$ cat config.mk
export PLATFORM = asap7
export DESIGN_NAME = frame_serializer
export DESIGN_NICKNAME = d
export VERILOG_FILES = /design/src/rtl/frame_serializer_pkg.sv /design/src/rtl/frame_start_tracker.sv /design/src/rtl/frame_serializer.sv
export SDC_FILE = /design/constraint.sdc
export NUM_CORES = 1
export LEC_CHECK = 0
export ABC_AREA = 1
export ABC_CLOCK_PERIOD_IN_PS = 970
export BUFFER_PORTS_ARGS = -buffer_cell BUFx2_ASAP7_75t_R
export CAP_MARGIN = 20
export CORE_MARGIN = 0.75
export CORE_UTILIZATION = 55
export CORNER = TC
export CTS_CLUSTER_SIZE = 10
export DETAILED_ROUTE_END_ITERATION = 7
export GPL_TIMING_DRIVEN = 0
export PLACE_DENSITY = 0.76
export SLEW_MARGIN = 10
export SYNTH_ARGS = -nofsm -noshare
export SYNTH_HDL_FRONTEND = slang
export SYNTH_SLANG_ARGS = --single-unit
$ cat constraint.sdc
# times in ps, capacitances in fF
create_clock -name clk -period 970 [get_ports clk]
set_input_delay 145.5 -clock clk [delete_from_list [all_inputs] [get_ports clk]]
set_output_delay 145.5 -clock clk [all_outputs]
set_load 1 [all_outputs]
$ cat src/rtl/frame_serializer_pkg.sv
// rtl/frame_serializer_pkg.sv - shared types and helpers for the frame serializer
package frame_serializer_pkg;

    function automatic int idx_width(input int n);
        return (n <= 1) ? 1 : $clog2(n);
    endfunction

    typedef enum logic {
        IDLE = 1'b0,
        SEND = 1'b1
    } state_t;

endpackage

$ cat src/rtl/frame_start_tracker.sv
// rtl/frame_start_tracker.sv - start edge detect delayed to the latch's frame-ready point
module frame_start_tracker #(
    parameter int STAGE = 8
) (
    input  logic clk,
    input  logic rst,
    input  logic start,
    output logic cap
);

    logic         start_q;
    logic         start_qq;
    logic [STAGE:0] dly;

    // one extra register ahead of the delay line lands cap on the edge after the latch settles
    always_ff @(posedge clk or posedge rst) begin
        if (rst) begin
            start_q  <= 1'b0;
            start_qq <= 1'b0;
            dly      <= '0;
        end else begin
            start_q  <= start;
            start_qq <= start_q;
            dly      <= {dly[STAGE-1:0], start_q & ~start_qq};
        end
    end

    assign cap = dly[STAGE];

endmodule

$ cat src/rtl/frame_serializer.sv
// rtl/frame_serializer.sv - captures a parallel frame and replays it on a valid/ready stream
module frame_serializer
    import frame_serializer_pkg::*;
#(
    parameter int STAGE  = 8,
    parameter int DWIDTH = 8,
    parameter int SWIDTH = DWIDTH + $clog2(STAGE),
    parameter int IW     = idx_width(STAGE)
) (
    input  logic              clk,
    input  logic              rst,
    input  logic              start,
    input  logic [DWIDTH-1:0] frame_in [0:STAGE-1],
    input  logic              clr_ovf,
    output logic [DWIDTH-1:0] out_data,
    output logic              out_valid,
    input  logic              out_ready,
    output logic              out_last,
    output logic [IW-1:0]     out_idx,
    output logic [SWIDTH-1:0] frame_sum,
    output logic              busy,
    output logic              ovf
);

    state_t            state;
    logic [IW-1:0]     idx;
    logic [IW-1:0]     idx_nxt;
    logic [DWIDTH-1:0] frame_buf [0:STAGE-1];
    logic [SWIDTH-1:0] sum_in;
    logic              cap;
    logic              hs;
    logic              at_last;
    logic              ovf_set;

    frame_start_tracker #(.STAGE(STAGE)) u_tracker (
        .clk   (clk),
        .rst   (rst),
        .start (start),
        .cap   (cap)
    );

    always_comb begin
        sum_in = '0;
        for (int i = 0; i < STAGE; i++) begin
            sum_in = sum_in + SWIDTH'(frame_in[i]);
        end
    end

    assign idx_nxt = idx + IW'(1);
    assign at_last = (idx == IW'(STAGE - 1));
    assign hs      = (state == SEND) && out_ready;
    // only the final handshake frees the buffer for a new frame
    assign ovf_set = cap && (state == SEND) && !(hs && at_last);

    always_ff @(posedge clk or posedge rst) begin
        if (rst) begin
            state     <= IDLE;
            idx       <= '0;
            for (int i = 0; i < STAGE; i++) begin
                frame_buf[i] <= '0;
            end
            out_data  <= '0;
            out_valid <= 1'b0;
            out_last  <= 1'b0;
            out_idx   <= '0;
            frame_sum <= '0;
            busy      <= 1'b0;
            ovf       <= 1'b0;
        end else begin
            case (state)
                IDLE: begin
                    if (cap) begin
                        frame_buf <= frame_in;
                        frame_sum <= sum_in;
                        state     <= SEND;
                        idx       <= '0;
                        out_data  <= frame_in[0];
                        out_idx   <= '0;
                        out_last  <= 1'b0;
                        out_valid <= 1'b1;
                        busy      <= 1'b1;
                    end
                end
                SEND: begin
                    if (hs) begin
                        if (!at_last) begin
                            idx      <= idx_nxt;
                            out_data <= frame_buf[idx_nxt];
                            out_idx  <= idx_nxt;
                            out_last <= (idx_nxt == IW'(STAGE - 1));
                        end else if (cap) begin
                            frame_buf <= frame_in;
                            frame_sum <= sum_in;
                            idx       <= '0;
                            out_data  <= frame_in[0];
                            out_idx   <= '0;
                            out_last  <= 1'b0;
                        end else begin
                            state     <= IDLE;
                            idx       <= '0;
                            out_data  <= '0;
                            out_idx   <= '0;
                            out_last  <= 1'b0;
                            out_valid <= 1'b0;
                            busy      <= 1'b0;
                        end
                    end
                end
                default: state <= IDLE;
            endcase

            if (ovf_set) begin
                ovf <= 1'b1;
            end else if (clr_ovf) begin
                ovf <= 1'b0;
            end
        end
    end

endmodule

# Word level (Yosys, flattened, before mapping)
# Index checks and enable logic that the tools add are counted.
# classes
n_addsub,8
magnitude_cmp,1
eq_ne,6
muxes,35
n_bitwise,4
reduce_logical,9
# op_table
operator,count
64-bit two-way mux,3
64-bit one-hot mux with 2 select lines,1
8-bit two-way mux,6
11-bit by 8-bit adder with 11-bit output,4
11-bit two-way mux,3
8-bit binary-select mux with 3-bit select,1
11-bit one-hot mux with 2 select lines,1
8-bit one-hot mux with 2 select lines,1
1-bit two-way mux,12
10-bit by 8-bit adder with 11-bit output,1
9-bit by 8-bit adder with 10-bit output,1
8-bit by 8-bit adder with 9-bit output,1
3-bit two-way mux,3
3-bit == test (second input constant),2
2-bit by 1-bit inequality test with 1-bit output (second input constant),3
1-bit one-hot mux with 2 select lines,3
3-bit one-hot mux with 2 select lines,1
4-bit greater-or-equal comparator (second input constant),1
1-bit logical AND,4
3-bit inverter with 4-bit output,1
2-bit AND reduction,2
4-bit AND reduction,1
3-bit by 1-bit adder with 3-bit output (second input constant),1
2-bit inequality test (second input constant),1
4 further kinds,5
# word_totals
regBits,101
inputBits,69
output_inout_bits,26

# Depth between registers and ports, before layout
# logic_depth
depth_word,11
depth_mapped,14

# By module
# A second synthesis with hierarchy kept.
# unflattened
hier_cells,628
hier_area_um2,85.555
# modules_own_cells
module,instances,cells_each,area_each_um2,seq_area_each_um2
frame_serializer,1,603,80.496,31.464
frame_start_tracker,1,25,5.059,4.170

# Least setup slack after synthesis
# Ideal clock, no wire load.
# synth_path
path_kind,input port to flip-flop
from,in frame_in[23] (netlist name)
to,reg frame_sum[8]
setup_time_ps,25.5
t_arrival_ps,600.5
slack_ps,344.1
path_stages,13
n_path_buf,0
cell_sequence,INVx1 -> FAx1 -> INVx1 -> FAx1 -> INVx1 -> FAx1 -> FAx1 -> XNOR2x2 -> OR2x2 -> NAND2x1 -> OAI21x1 -> XOR2x2 -> OAI21x1
# synth_via
elab_chain_len,7
# synth_rtl
element,line,source
"start, declared",frame_serializer.sv:13,"input logic [DWIDTH-1:0] frame_in [0:STAGE-1],"
11-bit by 8-bit adder with 11-bit output * (3 in a row),frame_serializer.sv:45,sum_in = sum_in + SWIDTH'(frame_in[i]);
11-bit two-way mux *,"frame_serializer.sv:72, frame_serializer.sv:91",
11-bit two-way mux,frame_serializer.sv:86,if (!at_last) begin
11-bit two-way mux,frame_serializer.sv:85,if (hs) begin
11-bit one-hot mux with 2 select lines *,frame_serializer.sv:70,case (state)
"end signal, assigned",frame_serializer.sv:74,frame_sum <= sum_in;
"end signal, assigned",frame_serializer.sv:93,frame_sum <= sum_in;
"end, declared",frame_serializer.sv:20,"output logic [SWIDTH-1:0] frame_sum,"
# Every way passes the cells marked *; elsewhere a longest branch is shown, timed or not. The select of a mux whose other input is x is not followed.
# A chain may end at the register's enable or synchronous reset.

# Worst setup path in the final report
# Ends and elaborated chain as after synthesis.

==> results.md <==
- Endpoint kind of the worst setup timing path: flop
- Worst EP required: 1017 ps
- Worst Max-Slew Pin Slew: 117 ps
- Layout Area Growth over Synthesis: 18.9%
- Proportion of layout cells with a drive suffix above 1: 24.9%
- Mapped Avg Cell Area: between 0.1 and 0.15 um^2
- Die Wd: approximately 14 um
- Initial core utilization: 56.6%
- Clock Power Share: 9.5%
- Number of setup violations in the final report: 0
- Maximum resistive drop on vdd: 1.86 mV
- Arrival time of the worst setup path: 661 ps
- Clock network latency to the later pin of the worst-skew pair: between 60 and 70 ps
- TritonCTS Buffers: 9
- Layout Nets: 950
- Proportion of synthesized flip-flops having asynchronous set or reset: 100%
- H-tree level count: 3
- Critical R2R Capture: frame_buf[18]
- Reported leakage power: 0.0620 uW
- Origin of the worst min-delay path: u_tracker.dly[0]
- Class of the most critical setup path: input pin to flop
- Ports placed on the boundary: between 90 and 100
- Clock transition at the registers of the reported paths: about 29 ps
- Global routing usage summed across all routing layers: 12.4%
- Max cap viols: 0
- R2R setup slack: about 660 ps
- Post-layout util: 67.3%
- Via count of the first global-routing pass: 6020
- Power per cell area: approximately 7100 mW/mm^2
- Startpoint of the worst register-to-register path: idx[0]
- Number of synthesis warnings: 1
- Core Region: between 150 and 200 um^2
- Hold Buf Count CTS: 0
- CTS tree: built
- Final weighted congestion of routability-driven global placement: approximately 0.58
- Via Count: 6000
- Switch share: a little over two fifths
- Drt drc: 0
- Combinational cell fraction of total power: 61.2%
- Final hold violation count: 0
- Sum of negative setup slack: 0 ps
- Starting DRT DRC Count: 92
- Slew Viols, Final: 0
- Peak fanout along the critical path: 3
- HPWL Detailed: 1.48 mm
- Maximum clock path buffer count: 2
- Time the worst path needs with I/O delays and setup: ~610 ps
- Die span in y: 14.0 um
- Worst slew margin relative to its limit: between 60% and 70%
- Row cnt: 45
- Routed Wire Length: 1.86 mm
- CTS root buffer: BUFx4_ASAP7_75t_R
- Crit start category: input pin
- Worst hold path class: flop to flop
- Clock net sink count: 94
- Antenna-violating nets left: 0
- # diodes: 0
- Hold path endpoint: u_tracker.dly[1]
- Cts repair resizes: 0
- Sequential share of power: 29.3%
- Number of vias per cell after detailed routing: 6.46
- Number of register bits inferred by synthesis: 94
- Share of the clock period used by the worst path: 63.2%
- Length in cells of the worst reg-to-reg path: 8
- Peak Freq: 1.63 GHz
- First-pass GRT wire length: 2.97 mm
- Cell Area, Synth: 85.5 um^2
- IO Port Bufs: between 90 and 100
- Setup Buffers After CTS: 0
- Post-synthesis sequential area ratio: 41.7%
- Result of the run: complete, no violations
- Net switching power of the design: between 300 and 400 uW
- Worst hold path stage count: 1
- Top_reg_cell synth: DFFASRHQNx1_ASAP7_75t_R
- Synthesized instance count: 634
- Number of search-and-repair iterations in the first detailed-routing pass: 3
- Die outline area: around 200 um^2
- Largest net degree at the start of global routing: 42
- Internal power summed over all cells: 419 uW
- Number of distinct library cells after synthesis: 32
- Clk_skew: 5.04 ps
- Grt ovf: 0
- WL/cell: 2.00 um
- RSZ-0062 raised after global routing: no
metrics by stage:
step,total power [uW],cells,cell area (um^2),hold slack [ps],worst slack [ps]
4_1_cts,727,929,102,42.2,358
3_3_place_gp,652,911,99.0,46.6,284
3_5_place_dp,658,913,99.8,47.1,279
5_1_grt,754,929,102,44.2,338
2_1_floorplan,593,727,89.6,46.6,344
6_report,726,929,102,41.5,357
placed cells by master, fill, tap and decap left out, types with 11 or more instances in the layout:
cell type / count
AOI21x1_ASAP7_75t_R: 24
NOR2x1_ASAP7_75t_R: 75
FAx1_ASAP7_75t_R: 47
BUFx2_ASAP7_75t_R: 106
INVx1_ASAP7_75t_R: 155
NAND2x1_ASAP7_75t_R: 36
AND3x1_ASAP7_75t_R: 11
OAI21x1_ASAP7_75t_R: 25
AO21x1_ASAP7_75t_R: 52
DFFASRHQNx1_ASAP7_75t_R: 94
AO21x2_ASAP7_75t_R: 32
TIEHIx1_ASAP7_75t_R: 94
state kept, by name (all words and copies together), names as in the netlist:
| signal | count |
|---|---|
| out_last | 1 |
| idx | 3 |
| frame_buf | 57 |
| busy | 1 |
| u_tracker.start_q | 1 |
| u_tracker.start_qq | 1 |
| frame_sum | 11 |
| state | 1 |
| u_tracker.dly | 9 |
| out_data | 8 |
| ovf | 1 |
cell families (layout without fill, tap and decap cells):
| group | after synthesis | in the layout | share of synthesized area (%) |
|---|---|---|---|
| AO/OA/AOI/OAI | 157 | 157 | 19.2 |
| XOR/XNOR | 14 | 14 | 2.63 |
| adder cells (fa/ha/maj) | 47 | 47 | 11.2 |
| buffers and inverters | 184 | 296 | 11.0 |
| flip-flops | 94 | 94 | 41.7 |
| other | 1 | 94 | 0.0512 |
| AND/OR/NAND/NOR | 137 | 137 | 14.3 |
power groups by stage:
stage	sequential [uW]	clock [uW]	combinational [uW]
2_1_floorplan	212	0	381
3_3_place_gp	216	0	436
3_5_place_dp	216	0	442
4_1_cts	213	69.7	444
5_1_grt	215	73.0	466
6_report	213	69.2	444
critical path, cell delays in order:
cell and delay [ps]:
BUFx2_ASAP7_75t_R 15, INVx1_ASAP7_75t_R 15, FAx1_ASAP7_75t_R 50, INVx1_ASAP7_75t_R 20, FAx1_ASAP7_75t_R 62, INVx1_ASAP7_75t_R 24
FAx1_ASAP7_75t_R 73, FAx1_ASAP7_75t_R 98, XNOR2x2_ASAP7_75t_R 54, OR2x2_ASAP7_75t_R 26, NAND2x1_ASAP7_75t_R 13, OAI21x1_ASAP7_75t_R 19
XOR2x2_ASAP7_75t_R 31, OAI21x1_ASAP7_75t_R 12
layout make-up:
cell class	instances	area, um^2
Clock buffer	12	1.47
Buffer	26	2.39
Clock inverter	4	0.335
Timing Repair Buffer	96	7.61
Sequential cell	94	35.6
Multi-Input combinational cell	355	40.4
Tie cell	94	4.11
Fill cell	831	49.3
Tap cell	90	2.62
Inverter	158	7.00
synthesized netlist by cell type, types with 2 or more instances:
master                   number  area [um^2]
BUFx3_ASAP7_75t_R             8        0.700
DFFASRHQNx1_ASAP7_75t_R      94         35.6
BUFx2_ASAP7_75t_R            12        0.875
OAI22x1_ASAP7_75t_R           2        0.292
AOI21x1_ASAP7_75t_R          24         2.80
INVx1_ASAP7_75t_R           156         6.82
AO22x1_ASAP7_75t_R            2        0.262
XOR2x2_ASAP7_75t_R            7         1.12
AO21x2_ASAP7_75t_R           32         3.27
AND2x2_ASAP7_75t_R            8        0.700
OR2x2_ASAP7_75t_R             2        0.175
BUFx4f_ASAP7_75t_R            2        0.233
BUFx6f_ASAP7_75t_R            4        0.583
AO32x1_ASAP7_75t_R            9         1.05
XNOR2x2_ASAP7_75t_R           7         1.12
FAx1_ASAP7_75t_R             47         9.59
OAI21x1_ASAP7_75t_R          25         2.92
NAND2x1_ASAP7_75t_R          36         3.15
AND3x1_ASAP7_75t_R           11        0.962
AO21x1_ASAP7_75t_R           52         4.55
OA21x2_ASAP7_75t_R            9        0.919
NOR2x1_ASAP7_75t_R           75         6.56
worst max path at each step:
stage	start	end	slack, ps	depth (start not counted)
final	frame_in[23]	frame_sum[8]	357	14
after global routing	frame_in[15]	frame_sum[8]	338	14
after CTS	frame_in[15]	frame_sum[8]	358	14
after detailed placement	frame_in[15]	frame_sum[8]	279	14
after global placement	frame_in[23]	frame_sum[8]	284	14
after floorplan	frame_in[23]	frame_sum[8]	344	13
metal layers:
metal,vias to the layer above,wire length (um),global-route usage (%)
M7,-,0,0
M3,497,921,25.3
M6,0,0,0
M4,69,273,4.70
M5,0,59,2.81
M2,3307,601,28.0
M1,2127,-,-
Note: power is estimated with default switching activity, not from simulation.
